[src/rtl/mem_port_arbiter_if.sv]
// mem_port_arbiter_if: requester handshakes plus the memory port signals of the arbiter
interface mem_port_arbiter_if #(
    parameter int n = 8
);
    logic         a_req, b_req;
    logic         a_we, b_we;
    logic         a_lock, b_lock;
    logic [n-1:0] a_addr, b_addr;
    logic [n-1:0] a_wdata, b_wdata;
    logic         a_gnt, b_gnt;
    logic         a_rvalid, b_rvalid;
    logic [n-1:0] a_rdata, b_rdata;
    logic         mem_wr_en;
    logic [n-1:0] mem_wr_addr, mem_wr_data, mem_rd_addr;
    logic [n-1:0] mem_rd_data;

    modport master (
        output a_req, b_req, a_we, b_we, a_lock, b_lock,
        output a_addr, b_addr, a_wdata, b_wdata, mem_rd_data,
        input  a_gnt, b_gnt, a_rvalid, b_rvalid, a_rdata, b_rdata,
        input  mem_wr_en, mem_wr_addr, mem_wr_data, mem_rd_addr
    );

    modport slave (
        input  a_req, b_req, a_we, b_we, a_lock, b_lock,
        input  a_addr, b_addr, a_wdata, b_wdata, mem_rd_data,
        output a_gnt, b_gnt, a_rvalid, b_rvalid, a_rdata, b_rdata,
        output mem_wr_en, mem_wr_addr, mem_wr_data, mem_rd_addr
    );
endinterface

[src/rtl/mem_port_arbiter.sv]
// mem_port_arbiter: round-robin sharing of one memory read/write port between two requesters
module mem_port_arbiter #(
    parameter int n        = 8,
    parameter int LOCK_MAX = 8
) (
    input logic               clk,
    input logic               rst_n,
    mem_port_arbiter_if.slave bus
);
    localparam logic [7:0] LOCK_LIM = 8'(LOCK_MAX);

    logic         prio, owner_q, lock_q, rd_pend_a, rd_pend_b;
    logic [7:0]   cnt;
    logic [n-1:0] addr_q, wdata_q;
    logic         any, sel, hold, other_req, sel_we;
    logic [n-1:0] sel_addr, sel_wdata;

    // Pick the grantee (sel: 0 = A, 1 = B); a live lock under its limit overrides round-robin
    always_comb begin
        hold      = lock_q && (owner_q ? bus.b_req : bus.a_req) && (cnt < LOCK_LIM);
        any       = bus.a_req | bus.b_req;
        sel       = hold ? owner_q : (bus.a_req && bus.b_req) ? prio : bus.b_req;
        other_req = sel ? bus.a_req : bus.b_req;
        sel_we    = any & (sel ? bus.b_we : bus.a_we);
        sel_addr  = sel ? bus.b_addr : bus.a_addr;
        sel_wdata = sel ? bus.b_wdata : bus.a_wdata;
    end

    assign bus.a_gnt       = any & ~sel;
    assign bus.b_gnt       = any & sel;
    assign bus.mem_wr_en   = rst_n & sel_we;
    assign bus.mem_wr_addr = !rst_n ? '0 : any ? sel_addr : addr_q;
    assign bus.mem_wr_data = !rst_n ? '0 : any ? sel_wdata : wdata_q;
    assign bus.mem_rd_addr = bus.mem_wr_addr;
    assign bus.a_rvalid    = rd_pend_a;
    assign bus.b_rvalid    = rd_pend_b;
    assign bus.a_rdata     = bus.mem_rd_data;
    assign bus.b_rdata     = bus.mem_rd_data;

    // Arbitration history, lock streak counter, held bus values and read-return tracking
    always_ff @(posedge clk or negedge rst_n) begin
        if (!rst_n) begin
            prio      <= 1'b0;
            owner_q   <= 1'b0;
            lock_q    <= 1'b0;
            cnt       <= 8'd0;
            rd_pend_a <= 1'b0;
            rd_pend_b <= 1'b0;
            addr_q    <= '0;
            wdata_q   <= '0;
        end else begin
            rd_pend_a <= any & ~sel & ~bus.a_we;
            rd_pend_b <= any & sel & ~bus.b_we;
            if (any) begin
                owner_q <= sel;
                lock_q  <= sel ? bus.b_lock : bus.a_lock;
                prio    <= ~sel;
                cnt     <= !other_req ? 8'd0 : (sel != owner_q) ? 8'd1 : (cnt == 8'hFF) ? cnt : cnt + 8'd1;
                addr_q  <= sel_addr;
                wdata_q <= sel_wdata;
            end else begin
                lock_q <= 1'b0;
                cnt    <= 8'd0;
            end
        end
    end
endmodule

[src/flat_wrapper.sv]
// flat-port wrapper written by rule: the top's interface ports become plain ports
module mem_port_arbiter_flat 
#(
    parameter int n        = 8,
    parameter int LOCK_MAX = 8
)
  (clk, rst_n, bus_a_req, bus_b_req, bus_a_we, bus_b_we, bus_a_lock, bus_b_lock, bus_a_addr, bus_b_addr, bus_a_wdata, bus_b_wdata, bus_mem_rd_data, bus_a_gnt, bus_b_gnt, bus_a_rvalid, bus_b_rvalid, bus_a_rdata, bus_b_rdata, bus_mem_wr_en, bus_mem_wr_addr, bus_mem_wr_data, bus_mem_rd_addr);
  mem_port_arbiter_if #(.n(n)) bus_i ();
  input logic clk;
  input logic rst_n;
  input wire logic [$bits(bus_i.a_req)-1:0] bus_a_req;
  input wire logic [$bits(bus_i.b_req)-1:0] bus_b_req;
  input wire logic [$bits(bus_i.a_we)-1:0] bus_a_we;
  input wire logic [$bits(bus_i.b_we)-1:0] bus_b_we;
  input wire logic [$bits(bus_i.a_lock)-1:0] bus_a_lock;
  input wire logic [$bits(bus_i.b_lock)-1:0] bus_b_lock;
  input wire logic [$bits(bus_i.a_addr)-1:0] bus_a_addr;
  input wire logic [$bits(bus_i.b_addr)-1:0] bus_b_addr;
  input wire logic [$bits(bus_i.a_wdata)-1:0] bus_a_wdata;
  input wire logic [$bits(bus_i.b_wdata)-1:0] bus_b_wdata;
  input wire logic [$bits(bus_i.mem_rd_data)-1:0] bus_mem_rd_data;
  output wire logic [$bits(bus_i.a_gnt)-1:0] bus_a_gnt;
  output wire logic [$bits(bus_i.b_gnt)-1:0] bus_b_gnt;
  output wire logic [$bits(bus_i.a_rvalid)-1:0] bus_a_rvalid;
  output wire logic [$bits(bus_i.b_rvalid)-1:0] bus_b_rvalid;
  output wire logic [$bits(bus_i.a_rdata)-1:0] bus_a_rdata;
  output wire logic [$bits(bus_i.b_rdata)-1:0] bus_b_rdata;
  output wire logic [$bits(bus_i.mem_wr_en)-1:0] bus_mem_wr_en;
  output wire logic [$bits(bus_i.mem_wr_addr)-1:0] bus_mem_wr_addr;
  output wire logic [$bits(bus_i.mem_wr_data)-1:0] bus_mem_wr_data;
  output wire logic [$bits(bus_i.mem_rd_addr)-1:0] bus_mem_rd_addr;
  assign bus_i.a_req = bus_a_req;
  assign bus_i.b_req = bus_b_req;
  assign bus_i.a_we = bus_a_we;
  assign bus_i.b_we = bus_b_we;
  assign bus_i.a_lock = bus_a_lock;
  assign bus_i.b_lock = bus_b_lock;
  assign bus_i.a_addr = bus_a_addr;
  assign bus_i.b_addr = bus_b_addr;
  assign bus_i.a_wdata = bus_a_wdata;
  assign bus_i.b_wdata = bus_b_wdata;
  assign bus_i.mem_rd_data = bus_mem_rd_data;
  assign bus_a_gnt = bus_i.a_gnt;
  assign bus_b_gnt = bus_i.b_gnt;
  assign bus_a_rvalid = bus_i.a_rvalid;
  assign bus_b_rvalid = bus_i.b_rvalid;
  assign bus_a_rdata = bus_i.a_rdata;
  assign bus_b_rdata = bus_i.b_rdata;
  assign bus_mem_wr_en = bus_i.mem_wr_en;
  assign bus_mem_wr_addr = bus_i.mem_wr_addr;
  assign bus_mem_wr_data = bus_i.mem_wr_data;
  assign bus_mem_rd_addr = bus_i.mem_rd_addr;
  mem_port_arbiter #(.n(n), .LOCK_MAX(LOCK_MAX)) u_core (.clk(clk), .rst_n(rst_n), .bus(bus_i));
endmodule
[config.mk]
export PLATFORM = ihp-sg13g2
export DESIGN_NAME = mem_port_arbiter_flat
export DESIGN_NICKNAME = d
export VERILOG_FILES = /design/src/rtl/mem_port_arbiter_if.sv /design/src/rtl/mem_port_arbiter.sv /design/src/flat_wrapper.sv
export SDC_FILE = /design/constraint.sdc
export NUM_CORES = 1
export LEC_CHECK = 0
export ABC_CLOCK_PERIOD_IN_PS = 1300
export BUFFER_PORTS_ARGS = -buffer_cell sg13g2_buf_1
export CORE_UTILIZATION = 45
export DETAILED_ROUTE_END_ITERATION = 12
export GPL_ROUTABILITY_DRIVEN = 1
export PLACE_DENSITY = 0.74
export SETUP_SLACK_MARGIN = 0.02
export SYNTH_ARGS = -nofsm -noshare
export SYNTH_HDL_FRONTEND = slang
export SYNTH_SLANG_ARGS = --single-unit
export TNS_END_PERCENT = 5
[constraint.sdc]
create_clock -name clk -period 1.3 [get_ports clk]
set_input_delay 0.065 -clock clk [delete_from_list [all_inputs] [get_ports clk]]
set_output_delay 0.065 -clock clk [all_outputs]
set_load 0.02 [all_outputs]
[ihp-sg13g2_excerpts/config.mk]
# Excerpt of ihp-sg13g2/config.mk
# A value set with ?= is a default, which the design's own settings replace.
export DONT_USE_CELLS += \
sg13g2_lgcp_1 \
sg13g2_sighold \
sg13g2_slgcp_1 \
sg13g2_dfrbp_2
export CORE_MARGIN ?= 17.5
export PLACE_DENSITY ?= 0.65
export MIN_ROUTING_LAYER    ?= Metal2
export MAX_ROUTING_LAYER    ?= Metal5
[ihp-sg13g2_excerpts/tech.lef]
# Excerpt of ihp-sg13g2/lef/sg13g2_tech.lef
LAYER Metal2
  TYPE ROUTING ;
  DIRECTION VERTICAL ;
  PITCH 0.48 ;
  WIDTH 0.20 ;
END Metal2
LAYER Metal3
  TYPE ROUTING ;
  DIRECTION HORIZONTAL ;
  PITCH 0.42 ;
  WIDTH 0.20 ;
END Metal3
LAYER Metal4
  TYPE ROUTING ;
  DIRECTION VERTICAL ;
  PITCH 0.48 ;
  WIDTH 0.20 ;
END Metal4
LAYER Metal5
  TYPE ROUTING ;
  DIRECTION HORIZONTAL ;
  PITCH 0.42 ;
  WIDTH 0.20 ;
END Metal5
# Excerpt of ihp-sg13g2/lef/sg13g2_stdcell.lef
SITE CoreSite
  CLASS CORE ;
  SIZE 0.48 BY 3.78 ;
END CoreSite
[ihp-sg13g2_excerpts/setRC.tcl]
# Excerpt of ihp-sg13g2/setRC.tcl
# kohm/um and pF/um, for estimates until the routed wires are extracted.
set_layer_rc -layer Metal2 -resistance 2.53519E-03 -capacitance 1.69121E-04
set_layer_rc -layer Metal3 -resistance 1.54329E-03 -capacitance 1.82832E-04
set_layer_rc -layer Metal4 -resistance 6.31424E-04 -capacitance 1.66454E-04
set_layer_rc -layer Metal5 -resistance 6.84051E-04 -capacitance 8.57431E-05
set_wire_rc -signal -resistance 2.07259E-03 -capacitance 1.73072E-04
set_wire_rc -clock -resistance 2.48603E-03 -capacitance 1.44812E-04
[ihp-sg13g2_excerpts/cells.lib]
/* Parts of the Liberty data used for synthesis and timing (excerpt, values as in the source).
   Cells: for some kinds of gate, the type with the most instances after synthesis (run 1). It also
   covers part of the worst setup path after layout (run 1). Some of that path's arcs have their
   delay table, in full. Other cells, attributes and tables are omitted. */
/* ihp-sg13g2/lib/sg13g2_stdcell_typ_1p20V_25C.lib */
library (sg13g2_stdcell_typ_1p20V_25C) {
  delay_model : table_lookup;
  capacitive_load_unit (1,pf);
  leakage_power_unit : "1pW";
  time_unit : "1ns";
  voltage_unit : "1V";
  nom_temperature : 25;
  nom_voltage : 1.2;
  operating_conditions (sg13g2_stdcell_typ_1p20V_25C) {
    process : 1;
    temperature : 25;
    voltage : 1.2;
  }
  lu_table_template (TIMING_DELAY_7x7ds1) {
    variable_1 : input_net_transition;
    variable_2 : total_output_net_capacitance;
  }
  cell (sg13g2_a21oi_1) {
    area : 9.072;
    cell_leakage_power : 114.477;
    pin (Y) {
      direction : "output";
      function : "!((A1*A2)+B1)";
    }
    pin (A1) {
      direction : "input";
      capacitance : 0.00301392;
    }
    pin (A2) {
      direction : "input";
      capacitance : 0.00304949;
    }
    pin (B1) {
      direction : "input";
      capacitance : 0.00287829;
    }
  }
  cell (sg13g2_buf_1) {
    area : 7.2576;
    cell_leakage_power : 110.317;
    pin (X) {
      direction : "output";
      function : "A";
    }
    pin (A) {
      direction : "input";
      capacitance : 0.00226339;
    }
  }
  cell (sg13g2_buf_4) {
    area : 14.5152;
    pin (X) {
      direction : "output";
      function : "A";
      timing () {
        related_pin : "A";
        timing_sense : positive_unate;
        timing_type : combinational;
        cell_fall (TIMING_DELAY_7x7ds1) {
          index_1 ("0.0186, 0.0966, 0.174, 0.3294, 0.6408, 1.263, 2.5074");
          index_2 ("0.001, 0.0936, 0.156, 0.2592, 0.432, 0.72, 1.2");
          values ( \
            "0.0624446, 0.126646, 0.162059, 0.219971, 0.3164, 0.47678, 0.744084", \
            "0.0998451, 0.165055, 0.200625, 0.258456, 0.354944, 0.515315, 0.782426", \
            "0.124525, 0.191821, 0.227359, 0.285247, 0.381483, 0.541902, 0.809068", \
            "0.159644, 0.231784, 0.267445, 0.325087, 0.421314, 0.581694, 0.848629", \
            "0.206049, 0.287523, 0.324136, 0.381138, 0.476863, 0.636349, 0.903047", \
            "0.260422, 0.356317, 0.393672, 0.451581, 0.546171, 0.704788, 0.970741", \
            "0.316414, 0.433542, 0.476436, 0.536923, 0.632485, 0.792146, 1.05667" \
          );
        }
      }
    }
    pin (A) {
      direction : "input";
      capacitance : 0.00370215;
    }
  }
  cell (sg13g2_dfrbpq_1) {
    area : 48.9888;
    cell_leakage_power : 510.516;
    pin (Q) {
      direction : "output";
      function : "IQ";
    }
    pin (CLK) {
      direction : "input";
      capacitance : 0.00276968;
    }
    pin (D) {
      direction : "input";
      capacitance : 0.00141962;
    }
    pin (RESET_B) {
      direction : "input";
      capacitance : 0.00508666;
    }
    ff (IQ,IQN) {
      clear : "RESET_B'";
      clocked_on : "CLK";
      next_state : "D";
    }
  }
  cell (sg13g2_dfrbpq_2) {
    area : 50.8032;
    pin (Q) {
      direction : "output";
      function : "IQ";
      timing () {
        related_pin : "CLK";
        timing_sense : non_unate;
        timing_type : rising_edge;
        cell_fall (TIMING_DELAY_7x7ds1) {
          index_1 ("0.0186, 0.0966, 0.174, 0.3294, 0.6408, 1.263, 2.5074");
          index_2 ("0.001, 0.0468, 0.078, 0.1296, 0.216, 0.36, 0.6");
          values ( \
            "0.166796, 0.229169, 0.264228, 0.321604, 0.417295, 0.576601, 0.841756", \
            "0.204373, 0.266674, 0.301771, 0.359087, 0.454836, 0.614001, 0.879566", \
            "0.229688, 0.291984, 0.327085, 0.384473, 0.480137, 0.639458, 0.904642", \
            "0.266348, 0.328652, 0.363775, 0.42114, 0.516847, 0.676008, 0.941281", \
            "0.317347, 0.379652, 0.414753, 0.472102, 0.567793, 0.727, 0.992259", \
            "0.386113, 0.448498, 0.483598, 0.540978, 0.636648, 0.795895, 1.06114", \
            "0.47277, 0.535037, 0.570129, 0.627507, 0.723248, 0.882508, 1.14765" \
          );
        }
      }
    }
    pin (CLK) {
      direction : "input";
      capacitance : 0.00277906;
    }
    pin (D) {
      direction : "input";
      capacitance : 0.00142328;
    }
    pin (RESET_B) {
      direction : "input";
      capacitance : 0.00513072;
    }
    ff (IQ,IQN) {
      clear : "RESET_B'";
      clocked_on : "CLK";
      next_state : "D";
    }
  }
  cell (sg13g2_nand2_1) {
    area : 7.2576;
    cell_leakage_power : 81.2456;
    pin (Y) {
      direction : "output";
      function : "!(A*B)";
    }
    pin (A) {
      direction : "input";
      capacitance : 0.00288593;
    }
    pin (B) {
      direction : "input";
      capacitance : 0.00297812;
    }
  }
  cell (sg13g2_nor3_1) {
    area : 9.072;
    cell_leakage_power : 95.0841;
    pin (Y) {
      direction : "output";
      function : "!(A+B+C)";
      timing () {
        related_pin : "B";
        timing_sense : negative_unate;
        timing_type : combinational;
        cell_fall (TIMING_DELAY_7x7ds1) {
          index_1 ("0.0186, 0.0966, 0.174, 0.3294, 0.6408, 1.263, 2.5074");
          index_2 ("0.001, 0.0234, 0.039, 0.0648, 0.108, 0.18, 0.3");
          values ( \
            "0.0273602, 0.0768107, 0.110157, 0.165141, 0.257053, 0.410222, 0.665257", \
            "0.0555303, 0.123415, 0.159222, 0.215354, 0.307246, 0.460181, 0.715334", \
            "0.071386, 0.158705, 0.200644, 0.26168, 0.356224, 0.509528, 0.764505", \
            "0.0924749, 0.211859, 0.265388, 0.339547, 0.445844, 0.605727, 0.861685", \
            "0.12004, 0.28928, 0.362413, 0.460102, 0.592818, 0.779161, 1.054", \
            "0.152371, 0.3957, 0.500718, 0.635132, 0.816247, 1.05449, 1.38434", \
            "0.185397, 0.52852, 0.68235, 0.879703, 1.13179, 1.46298, 1.8961" \
          );
        }
      }
    }
    pin (A) {
      direction : "input";
      capacitance : 0.00301098;
    }
    pin (B) {
      direction : "input";
      capacitance : 0.00302226;
    }
    pin (C) {
      direction : "input";
      capacitance : 0.00289876;
    }
  }
}
* After elaboration in Yosys (flattened, before gate mapping)
Cells that the tools add are included.
Storage, ports and cells: word-level logic and storage cells 43, input bits 48, bits in registers 29, output and inout bits 45
Operators by class: magnitude comparators 1, multiplexer cells 17, reductions and logical operators 3, equal/unequal tests 3, bitwise gates (word level) 10, add/subtract/negate cells 1
Operators with widths (number):
- $mux 8 | 10
- $add 8x1->8 const B | 1
- $eq 8x8->1 const B | 1
- $lt 8x4->1 const B | 1
- $mux 1 | 7
- $and 1x1->1 | 6
- $ne 4x4->1 const B | 1
- $logic_and 1x1->1 | 3
- $not 1->1 | 3
- $ne 1x1->1 | 1
- $or 1x1->1 | 1

* Depth between registers and ports, before layout
Gate-level depths: netlist (run 1).
word-level depth 8, depth in mapped cells 8, depth with buffers taken out 4

* Least setup slack after synthesis (run 1)
No wires, ideal clock.
path kind flip-flop to output port, from reg u_core.cnt[4], to out bus_mem_wr_addr[0], data required time 1.235 ns, stages on the path, launching flop included 8, slack -0.019 ns, data arrival time 1.254 ns, path buffers 3, cell sequence dfrbpq_1 -> or4_1 -> buf_2 -> nand2_2 -> buf_2 -> nand4_1 -> a21oi_1 -> buf_1
Between the ends: cells in the longest elaborated chain, start to end 6
Ends and longest elaborated chain:
- start, declared | RTL line mem_port_arbiter.sv:13 | logic [7:0] cnt;
- start signal, assigned | RTL line mem_port_arbiter.sv:58 | cnt <= !other_req ? 8'd0 : (sel != owner_q) ? 8'd1 : (cnt == 8'hFF) ? cnt : cnt + 8'd1;
- $lt 8x4->1 | RTL line mem_port_arbiter.sv:20 | hold = lock_q && (owner_q ? bus.b_req : bus.a_req) && (cnt < LOCK_LIM);
- $logic_and 1x1->1 | RTL line mem_port_arbiter.sv:20
- $mux 1 | RTL line mem_port_arbiter.sv:22 | sel = hold ? owner_q : (bus.a_req && bus.b_req) ? prio : bus.b_req;
- $mux 8 | RTL line mem_port_arbiter.sv:25 | sel_addr = sel ? bus.b_addr : bus.a_addr;
- $mux 8 (2 in series) | RTL line mem_port_arbiter.sv:32 | assign bus.mem_wr_addr = !rst_n ? '0 : any ? sel_addr : addr_q;
- end, declared | RTL line flat_wrapper.sv:29 | output wire logic [$bits(bus_i.mem_wr_addr)-1:0] bus_mem_wr_addr;
No other way between the ends.

* Worst setup path after layout (run 1)
from reg u_core.cnt[4], to out bus_mem_wr_data[6]
Between the ends: cells in the longest elaborated chain, start to end 6
Ends and longest elaborated chain:
- $lt 8x4->1 | RTL line mem_port_arbiter.sv:20
- $logic_and 1x1->1 | RTL line mem_port_arbiter.sv:20
- $mux 1 | RTL line mem_port_arbiter.sv:22
- $mux 8 | RTL line mem_port_arbiter.sv:26 | sel_wdata = sel ? bus.b_wdata : bus.a_wdata;
- $mux 8 (2 in series) | RTL line mem_port_arbiter.sv:33 | assign bus.mem_wr_data = !rst_n ? '0 : any ? sel_wdata : wdata_q;
- end, declared | RTL line flat_wrapper.sv:30 | output wire logic [$bits(bus_i.mem_wr_data)-1:0] bus_mem_wr_data;
No other way between the ends.

* The excerpt's cells in the synthesized netlist (run 1)
Instances and area:
- a21oi_1 | number 54, area 489.9 um2
- buf_1 | number 41, area 297.6 um2
- nand2_1 | number 35, area 254.0 um2
- dfrbpq_1 | number 29, area 1420.7 um2
- nor3_1 | number 19, area 172.4 um2
- buf_4 | number 2, area 29.0 um2
- types not in the excerpt (20) | number 118, area 1161.2 um2
- total | number 298, area 3824.8 um2

* Cell delays on the worst setup path of the routed design (run 1)
With extracted wires. A load is pins plus wire; the timer also models wire resistance, so a delay can differ from the table's value at that load.
Start of the path: path kind flip-flop to output port, launch clock arrival 0.2166 ns
Arc by arc:
- dfrbpq_2 | arc CLK->Q, transitions rise->fall, input wire delay 0.0000 ns, input transition 0.0369 ns, fanout 4, output load 0.0197 pF, arc delay 0.2010 ns, output arrival 0.4176 ns
- or4_1 | arc A->X, transitions fall->fall, input wire delay 0.0001 ns, input transition 0.0428 ns, fanout 4, output load 0.0204 pF, arc delay 0.2697 ns, output arrival 0.6874 ns
- buf_1 | arc A->X, transitions fall->fall, input wire delay 0.0002 ns, input transition 0.1017 ns, fanout 2, output load 0.0094 pF, arc delay 0.1080 ns, output arrival 0.7956 ns
- buf_4 | arc A->X, transitions fall->fall, input wire delay 0.0001 ns, input transition 0.0397 ns, fanout 7, output load 0.0565 pF, arc delay 0.1103 ns, output arrival 0.9059 ns
- nor4_2 | arc C->Y, transitions fall->rise, input wire delay 0.0011 ns, input transition 0.0571 ns, fanout 1, output load 0.0057 pF, arc delay 0.1314 ns, output arrival 1.0384 ns
- nor3_1 | arc B->Y, transitions rise->fall, input wire delay 0.0001 ns, input transition 0.1175 ns, fanout 2, output load 0.0097 pF, arc delay 0.0882 ns, output arrival 1.1268 ns
- a21oi_1 | arc A2->Y, transitions fall->rise, input wire delay 0.0001 ns, input transition 0.0576 ns, fanout 1, output load 0.0055 pF, arc delay 0.0957 ns, output arrival 1.2226 ns
- buf_2 | arc A->X, transitions rise->rise, input wire delay 0.0001 ns, input transition 0.0810 ns, fanout 1, output load 0.0234 pF, arc delay 0.1204 ns, output arrival 1.3431 ns
End of the path: data arrival time 1.3435 ns, data required time 1.2350 ns, slack -0.1085 ns

==> flow_metrics.tcl, run 1 <==
set metrics [dict create \
    status "complete, but fails checks" \
    violations "negative setup slack" \
    antenna_found_initial 0 \
    antenna_cells 0 \
    timing.fmax_ghz 0.7100 \
    reg2reg_slack_ns 0.05 \
    critical_path.top_delay_family "simple AND/OR/NAND/NOR gates" \
    critPathArrivalTime_ns 1.34 \
    grt_pass1_vias 2410 \
    grt_pass1_wl_um 15160 \
    grt_usage_pct 8.492 \
    syn_area_um2 3825 \
    ios 93 \
    ctsHtreeMaxLevel 3 \
    ys_seq_elements 29 \
    skew_ns 0.005514 \
    synth.distinct_cells 26 \
    final_util_pct 62.22 \
    post_dp_cell_area_um2 4384 \
    drv_fanout 0 \
    clkPwrFrac_pct 20.3 \
    leakagePower_uw 0.2278 \
    fin_ws_ns -0.1085 \
    finish.instance_area_um2 5175 \
    pwr_density_cell_nw_per_um2 460.4 \
    drive_gt1_share_pct 25.81 \
    fp.dieW_um 127.2 \
    clock_sinks 29 \
    crit_path_top_delay_cell "or4_1" \
    root_buffer "buf_4" \
    worst_pin_slew_ns 0.2488 \
    switching_power_uw 579.2 \
    synthToLayoutAreaGrowth_pct 35.29 \
    chipHeight_um 127.2 \
    grt-ovfl-total 0 \
    reg2reg_depth 5 \
    path_buf_inv 3 \
    grt_max_degree 9 \
    whs_endpoint "u_core.lock_q" \
    hold_depth 3 \
    intPower_uw 1803 \
    path_clk_slew_ns 0.04 \
    avgSynthCellArea_um2 12.83 \
    synth_fp_nets 346 \
    cts_buffer_depth 2 \
    drcViolationCount 0 \
    final_nets 450 \
    gp_congestion 0.4959 \
    taps 0 \
    reg2reg_to "u_core.cnt[5]" \
    synth_warnings 1 \
    rsz0062_at_grt "true" \
    die_area_um2 16180 \
    cpPeakStageDelay_ns 0.27 \
    wl_per_cell_um 24.72 \
    endpoint_kind "primary output" \
    vias_per_cell 6.236 \
    crit_path_cell_trace "or4_1 -> buf_1 -> buf_4 -> nor4_2 -> nor3_1 -> a21oi_1 -> buf_2" \
    cp.required_ns 1.24 \
    report.final.setup_viol 26 \
    wirelength_um 9963 \
    dp_hpwl_um 7338 \
    drtAntennaViolNets 0 \
    io_buffers 68 \
    p_total_uw 2382 \
    min-delay-start "bus_a_lock" \
    rows 24 \
    slew_violations 0 \
    cts_tree "done" \
    peakVddDrop_mv 5.203 \
    hp-class "in -> reg" \
    holdWs_ns 0.02087 \
    power_frac_comb_pct 23.7 \
    drtIter0Drc 193 \
    finalCriticalPeriod_ns 1.409 \
    crit_type "reg -> out" \
    slew_headroom_pct 90.08 \
    p_seq_share_pct 56.0 \
    crit_start "u_core.cnt[4]" \
    cp-start-kind "flip-flop" \
    clk_latency_ns 0.22 \
    initial_core_util_pct 45.99 \
    dr.pass1.iters 4 \
    path_max_fanout 7 \
    core_um2 8317 \
    period_share_pct 108.3 \
    cap_violations 0 \
    timing.rr.start "u_core.cnt[4]" \
    ys_seq_area_share_pct 37.14 \
    hold_viol 0 \
    syn_inst 298 \
    switching_share_pct 24.31 \
    dr_total_vias 2513 \
    cts_buffers 9 \
]
==> tightest hold or removal path: stages <==
cell     delay [ns]
buf_1          0.06
nand4_1        0.04
o21ai_1        0.04
==> cell usage after synthesis <==
cell type / number / share of area (%)
buf_1: 41 / 7.8
and3_1: 1 / 0.33
and3_2: 1 / 0.33
dfrbpq_1: 29 / 37
nand2b_1: 20 / 4.7
a21oi_1: 54 / 13
a21oi_2: 1 / 0.38
xor2_1: 1 / 0.38
nor4_2: 1 / 0.57
nor3_1: 19 / 4.5
or4_1: 1 / 0.38
mux2_1: 1 / 0.47
nor4_1: 16 / 4.6
and2_1: 2 / 0.47
nand2_2: 1 / 0.28
buf_4: 2 / 0.76
inv_1: 6 / 0.85
o21ai_1: 7 / 1.7
nor2b_1: 3 / 0.71
nand2_1: 35 / 6.6
nor2_1: 7 / 1.3
and4_1: 1 / 0.38
buf_2: 4 / 0.95
a21o_1: 1 / 0.33
nand3_1: 21 / 5.0
nand4_1: 22 / 6.3
==> power by group through the flow <==
| stage | logic [µW] | registers [µW] | clock network [µW] |
|---|---|---|---|
| global route | 617 | 1340 | 538 |
| floorplan | 320 | 1340 | 0 |
| finish | 564 | 1330 | 484 |
| global placement | 455 | 1340 | 0 |
| detailed placement | 463 | 1340 | 0 |
| CTS | 504 | 1330 | 497 |
==> what timing repair did <==
action                                  in CTS  in global routing
gates resized for setup                     50                 40
hold buffers                                 2                  0
setup buffers                                8                 12
hold endpoints to repair                     2                  0
endpoints found under the setup margin      27                 27
pin swaps                                   13                 30
==> placed cells by master (no fill, tap or decap) <==
cell / n
mux2_1: 1
nand3_1: 21
a21o_1: 1
nand2_1: 35
buf_2: 38
nor3_2: 12
nand4_1: 22
nand2b_2: 1
nor2b_2: 1
inv_1: 9
and3_2: 2
nor2_1: 6
dfrbpq_2: 4
buf_1: 87
a21oi_1: 47
xor2_1: 1
a21oi_2: 8
nor2_2: 1
o21ai_1: 7
nor3_1: 7
dlygate4sd3_1: 2
nor2b_1: 2
nor4_2: 14
and2_1: 2
and4_1: 1
nand2_2: 1
nand2b_1: 19
or4_1: 1
dfrbpq_1: 25
buf_8: 9
buf_4: 13
nor4_1: 3
==> kinds of logic (layout without fill, tap and decap cells) <==
kind of cell	Yosys count	in the layout	share of synthesized area (%)
simple gates	151	151	36.48
compound gates	63	63	15.18
buf+inv	53	158	10.34
flops	29	29	37.14
xor+xnor	1	1	0.3795
mux	1	1	0.4744
==> layer usage <==
| layer | up-vias | global-route usage (%) | routed length [µm] |
|---|---|---|---|
| Metal1 | 1273 | - | - |
| Metal5 | - | 0 | 0 |
| Metal3 | 115 | 12.20 | 4047 |
| Metal2 | 1125 | 23.07 | 5300 |
| Metal4 | 0 | 0.05938 | 616 |
==> flip-flops by register name, summed over array words and instances, names as in the netlist <==
| name | flops |
|---|---|
| u_core.addr_q | 8 |
| u_core.bus.a_rvalid | 1 |
| u_core.bus.b_rvalid | 1 |
| u_core.cnt | 8 |
| u_core.lock_q | 1 |
| u_core.owner_q | 1 |
| u_core.prio | 1 |
| u_core.wdata_q | 8 |
==> cell type report <==
| type | instances | area [µm²] |
|---|---|---|
| Sequential cell | 29 | 1428 |
| Multi-Input combinational cell | 216 | 2288 |
| Inverter | 6 | 32.66 |
| Timing Repair Buffer | 140 | 1279 |
| Clock buffer | 9 | 130.6 |
| Clock inverter | 3 | 16.33 |
| Fill cell | 445 | 3143 |
==> metrics by stage <==
stage	setup WS (ns)	instances	setup TNS (ns)
detailed placement	0.08528	370	0
global placement	0.1162	370	0
global route	-0.1963	403	-4.052
CTS	-0.08456	392	-1.682
floorplan	-0.01905	298	-0.1334
finish	-0.1085	403	-1.666
==> worst max-delay path by stage <==
| stage | to | slack [ns] | cells past startpoint |
|---|---|---|---|
| 6_report | bus_mem_wr_data[6] | -0.11 | 7 |
| 2_1_floorplan | bus_mem_wr_addr[0] | -0.02 | 7 |
| 4_1_cts | bus_mem_rd_addr[5] | -0.08 | 7 |
| 5_1_grt | bus_mem_wr_data[6] | -0.20 | 7 |
| 3_3_place_gp | bus_mem_wr_addr[3] | 0.12 | 6 |
| 3_5_place_dp | bus_mem_rd_addr[7] | 0.09 | 6 |
Power figures use the tool's default switching activity.
==> inputs of run 2 (changes only) <==
Settings changed: CORE_UTILIZATION 45 to 27, PLACE_DENSITY 0.74 to not set.
==> run 2 against run 1 <==
The flow still finishes with violations (negative setup slack). Critical path depth fell by 1. Combinational power is 4.6% lower. Cell count is 2.0% lower. Utilization decreased by 26 points. Setup slack better by 0.017 ns. Sequential share of layout area up 1.1 points. Largest cell class unchanged.
==> flow_metrics.tcl, run 2 (synthesis gave the netlist of run 1 again) <==
set metrics [dict create \
    antenna_found_initial 0 \
    final_nets 442 \
    dp_hpwl_um 8236 \
    core_um2 13890 \
    path_max_fanout 7 \
    peakVddDrop_mv 4.810 \
    timing.fmax_ghz 0.7185 \
    worst_pin_slew_ns 0.2190 \
    post_dp_cell_area_um2 4320 \
    hp-class "in -> reg" \
    wl_metal2_um 5404 \
    cts_buffer_depth 2 \
    slew_violations 0 \
    chipHeight_um 154.0 \
    report.final.setup_viol 27 \
    dr_total_vias 2464 \
    root_buffer "buf_4" \
    regArea_um2 1428 \
    status "complete, but fails checks" \
    grt_pass1_vias 2427 \
    critPathArrivalTime_ns 1.33 \
    rows 31 \
    crit_path_top_delay_cell "nand4_1" \
    drtAntennaViolNets 0 \
    cts_buffers 9 \
    fin_ws_ns -0.09176 \
    skew_ns 0.006770 \
    clk_latency_ns 0.22 \
    wl_per_cell_um 26.23 \
    synthToLayoutAreaGrowth_pct 29.93 \
    drcViolationCount 0 \
    hold_viol 0 \
    drive_gt1_share_pct 22.28 \
    clock_sinks 29 \
    fin_cells 395 \
    drv_fanout 0 \
    finalCriticalPeriod_ns 1.392 \
    vias_per_cell 6.238 \
    gp_congestion 0.5353 \
    multi_input_area_um2 2177 \
    cpPeakStageDelay_ns 0.24 \
    cts_tree "done" \
    rsz0062_at_grt "true" \
    largest_registers "u_core.addr_q: 8 flops, u_core.cnt: 8 flops, u_core.wdata_q: 8 flops" \
    final_common_cell "buf_1" \
    die_area_um2 23720 \
    taps 0 \
    cp.required_ns 1.24 \
    pwr_density_cell_nw_per_um2 474.5 \
    metal4WireLength_um 625 \
    leakagePower_uw 0.5806 \
    cap_violations 0 \
    critical_path.top_delay_family "simple AND/OR/NAND/NOR gates" \
    violations "negative setup slack" \
    place_ws_ns 0.01838 \
    drtIter0Drc 177 \
    fillers 909 \
    dp_cells 366 \
    io_buffers 68 \
    grt-ovfl-total 0 \
    path_buf_inv 2 \
    dr.pass1.iters 4 \
    path_clk_slew_ns 0.04 \
    wirelength_um 10360 \
    grt_max_degree 9 \
    fp.dieW_um 154.0 \
    period_share_pct 107.1 \
    final_cell_mix "82 x buf_1, 49 x a21oi_1, 36 x buf_2, 34 x nand2_1, 25 x dfrbpq_1" \
    crit_path_cell_trace "nor4_2 -> nand4_1 -> buf_2 -> nand4_1 -> a21oi_1 -> buf_2" \
    grt_pass1_wl_um 16190 \
    crit_type "reg -> out" \
    endpoint_kind "primary output" \
    metal3WireLength_um 4299 \
    ios 93 \
    cp-start-kind "flip-flop" \
    initial_core_util_pct 27.53 \
    slew_headroom_pct 91.27 \
    grt_usage_pct 6.112 \
    finish.instance_area_um2 4970 \
    antenna_cells 0 \
    ctsHtreeMaxLevel 3 \
]
-- run 2: routing by layer --
metal   global-route usage, %  vias up  part of all wire [%]
Metal5                      0        -                  0.31
Metal4                 0.5022        2                   6.0
Metal3                  9.139       83                    41
Metal2                  15.65     1120                    52
Metal1                      -     1259                     -
-- run 2: tightest hold or removal path, delay by kind of cell --
| kind | cells | cell delay (ns) |
|---|---|---|
| buffers and inverters | 1 | 0.05 |
| AOI/OAI and AO/OA | 1 | 0.05 |
| and+or+nand+nor | 1 | 0.04 |
-- run 2: where the power goes --
part | internal (µW) | switching [µW] | total (µW)
clock network | 259 | 225 | 485
logic | 217 | 321 | 538
registers | 1310 | 22.1 | 1330
total | 1790 | 568 | 2360
-- run 2: metrics by stage --
stage	power (µW)	util (%)	setup TNS, ns	hold WS, ns
finish	2358	35.77	-1.541	0.02930
global route	2491	35.77	-4.715	0.01191
CTS	2353	34.78	-1.385	0.003000
detailed placement	1803	31.10	0	0.1301
global placement	1795	31.10	0	0.1301
floorplan	1662	-	-0.1334	0.1178
-- run 2: final timing paths --
check,start,to,slack [ns],cells after the start
worst max-delay path,u_core.cnt[3],bus_mem_rd_addr[7],-0.09,6
worst min-delay path,bus_b_lock,u_core.lock_q,0.03,3
worst max register to register,u_core.cnt[3],u_core.addr_q[1],-0.02,9
worst min register to register,u_core.cnt[2],u_core.cnt[2],0.32,2
max in group asynchronous,rst_n,u_core.cnt[4],0.71,3
min in group asynchronous,rst_n,u_core.addr_q[4],0.25,2
-- run 2: what timing repair did --
item	4_1_cts	5_1_grt
resized for setup	60	20
setup buffers	14	1
pin swaps	34	9
hold buffers	2	1
endpoints found under the setup margin	28	28
endpoints found under the hold margin	2	1
-- run 2: layout make-up --
| type | count | area share [%] |
|---|---|---|
| inverters | 6 | 0.6572 |
| clock buffers | 9 | 2.629 |
| multi-input cells | 216 | 43.81 |
| repair buffers | 132 | 23.84 |
| clock inverters | 3 | 0.3286 |
| flip-flops and latches | 29 | 28.73 |
==> inputs of run 3 (changes only) <==
Settings changed: CELL_PAD_IN_SITES_DETAIL_PLACEMENT set to 0, CELL_PAD_IN_SITES_GLOBAL_PLACEMENT set to 1, CORE_ASPECT_RATIO set to 1.75, PLACE_DENSITY_LB_ADDON set to 0.1.
==> run 3 against run 2 <==
The flow still finishes with violations (negative setup slack). Die area is 1.4% higher. Register-to-register slack better by 0.14 ns. Global-route usage is 0.61 points higher. Clock power is 67% higher. Critical path depth stayed put. Sequential share of layout area is 1.3 points lower. Worst hold slack worse by 0.0067 ns. First-iteration DRC count is 40% lower.
==> flow_metrics.tcl, run 3 (synthesis gave the netlist of run 1 again) <==
set metrics [dict create \
    status "complete, but fails checks" \
    violations "negative setup slack" \
    drv_fanout 0 \
    vias_per_cell 5.985 \
    cts_buffer_depth 2 \
    wl_metal2_um 6648 \
    path_max_fanout 8 \
    leakagePower_uw 0.5540 \
    antenna_cells 0 \
    antenna_found_initial 0 \
    finalCriticalPeriod_ns 1.338 \
    root_buffer "buf_8" \
    cts_tree "done" \
    slew_headroom_pct 88.86 \
    cts_buffers 9 \
    final_common_cell "buf_1" \
    wl_per_cell_um 28.28 \
    synthToLayoutAreaGrowth_pct 35.67 \
    crit_path_cell_trace "or4_1 -> nand2_2 -> buf_8 -> nand4_1 -> a21oi_1 -> buf_2" \
    cpPeakStageDelay_ns 0.29 \
    chipHeight_um 192.5 \
    drtAntennaViolNets 0 \
    drtIter0Drc 107 \
    fp.dieW_um 125.0 \
    crit_type "reg -> out" \
    grt_usage_pct 6.724 \
    grt_max_degree 9 \
    fillers 960 \
    path_clk_slew_ns 0.03 \
    grt_pass1_wl_um 17150 \
    slew_violations 0 \
    path_buf_inv 2 \
    metal4WireLength_um 283 \
    hp-class "in -> reg" \
    cts_hold_buffers 0 \
    post_dp_cell_area_um2 4429 \
    core_um2 13840 \
    largest_registers "u_core.addr_q: 8 flops, u_core.cnt: 8 flops, u_core.wdata_q: 8 flops" \
    clock_sinks 29 \
    wirelength_um 11370 \
    drive_gt1_share_pct 25.87 \
    dr.pass1.iters 4 \
    critical_path.top_delay_family "simple AND/OR/NAND/NOR gates" \
    io_buffers 68 \
    metal3WireLength_um 4438 \
    ctsHtreeMaxLevel 3 \
    dr_total_vias 2406 \
    cp-start-kind "flip-flop" \
    hold_viol 0 \
    rows 41 \
    final_util_pct 37.50 \
    report.final.setup_viol 20 \
    gp_congestion 0.5104 \
    cap_violations 0 \
    rsz0062_at_grt "true" \
    grt-ovfl-total 0 \
    period_share_pct 102.9 \
    critPathArrivalTime_ns 1.27 \
    pwr_density_cell_nw_per_um2 522.8 \
    clk_latency_ns 0.17 \
    grt_pass1_vias 2457 \
    crit_path_top_delay_cell "or4_1" \
    drcViolationCount 0 \
    final_cell_mix "87 x buf_1, 48 x a21oi_1, 43 x buf_2, 35 x nand2_1, 27 x dfrbpq_1" \
    timing.fmax_ghz 0.7475 \
    final_nets 449 \
    dp_hpwl_um 8762 \
    die_area_um2 24050 \
    skew_ns 0.003802 \
    endpoint_kind "primary output" \
    fin_ws_ns -0.03783 \
    ios 93 \
    finish.instance_area_um2 5189 \
    taps 0 \
    peakVddDrop_mv 5.437 \
    worst_pin_slew_ns 0.2794 \
    cp.required_ns 1.24 \
    initial_core_util_pct 27.64 \
]
## run 3: per-stage QoR
step	hold slack, ns	total power (µW)	setup slack [ns]	TNS, ns	instances
2_1_floorplan	0.1178	1662	-0.01905	-0.1334	298
3_3_place_gp	0.1301	1839	0.07048	0	378
3_5_place_dp	0.1301	1836	0.03067	0	378
4_1_cts	0.01337	2722	-0.02689	-0.3178	402
5_1_grt	0.009109	2836	-0.1601	-3.428	402
6_report	0.02264	2713	-0.03783	-0.2926	402
## run 3: layout make-up
class | count | area, µm² | area share (%)
Clock inverter | 3 | 16.33 | 0.3147
Clock buffer | 9 | 212.3 | 4.091
Inverter | 6 | 32.66 | 0.6294
Timing Repair Buffer | 139 | 1198 | 23.08
Sequential cell | 29 | 1424 | 27.45
Multi-Input combinational cell | 216 | 2306 | 44.44
## run 3: final timing paths
| check | startpoint | end | slack, ns | cells past startpoint |
|---|---|---|---|---|
| worst min register to register | u_core.cnt[2] | u_core.cnt[2] | 0.32 | 2 |
| max in group asynchronous | rst_n | u_core.wdata_q[7] | 0.55 | 3 |
| worst min-delay path | bus_a_we | u_core.bus.a_rvalid | 0.02 | 2 |
| worst max-delay path | u_core.cnt[3] | bus_mem_rd_addr[2] | -0.04 | 6 |
| min in group asynchronous | rst_n | u_core.addr_q[3] | 0.24 | 1 |
| worst max register to register | u_core.cnt[3] | u_core.cnt[5] | 0.12 | 6 |
## run 3: what timing repair did
| action | 4_1_cts | 5_1_grt |
|---|---|---|
| pin swaps | 33 | 10 |
| setup buffers | 13 | 0 |
| gates resized for setup | 74 | 10 |
| endpoints found under the setup margin | 27 | 27 |
## run 3: metal layers
metal	part of all wire (%)	global-route usage [%]	vias up
Metal2	58	19.21	1095
Metal5	0	0	-
Metal1	-	-	1272
Metal3	39	8.842	39
Metal4	2.5	0.2799	0
## run 3: where the power goes
group | internal [µW] | switching, µW
Clock | 514 | 295
Sequential | 1320 | 22.3
Combinational | 228 | 337
Total | 2060 | 655
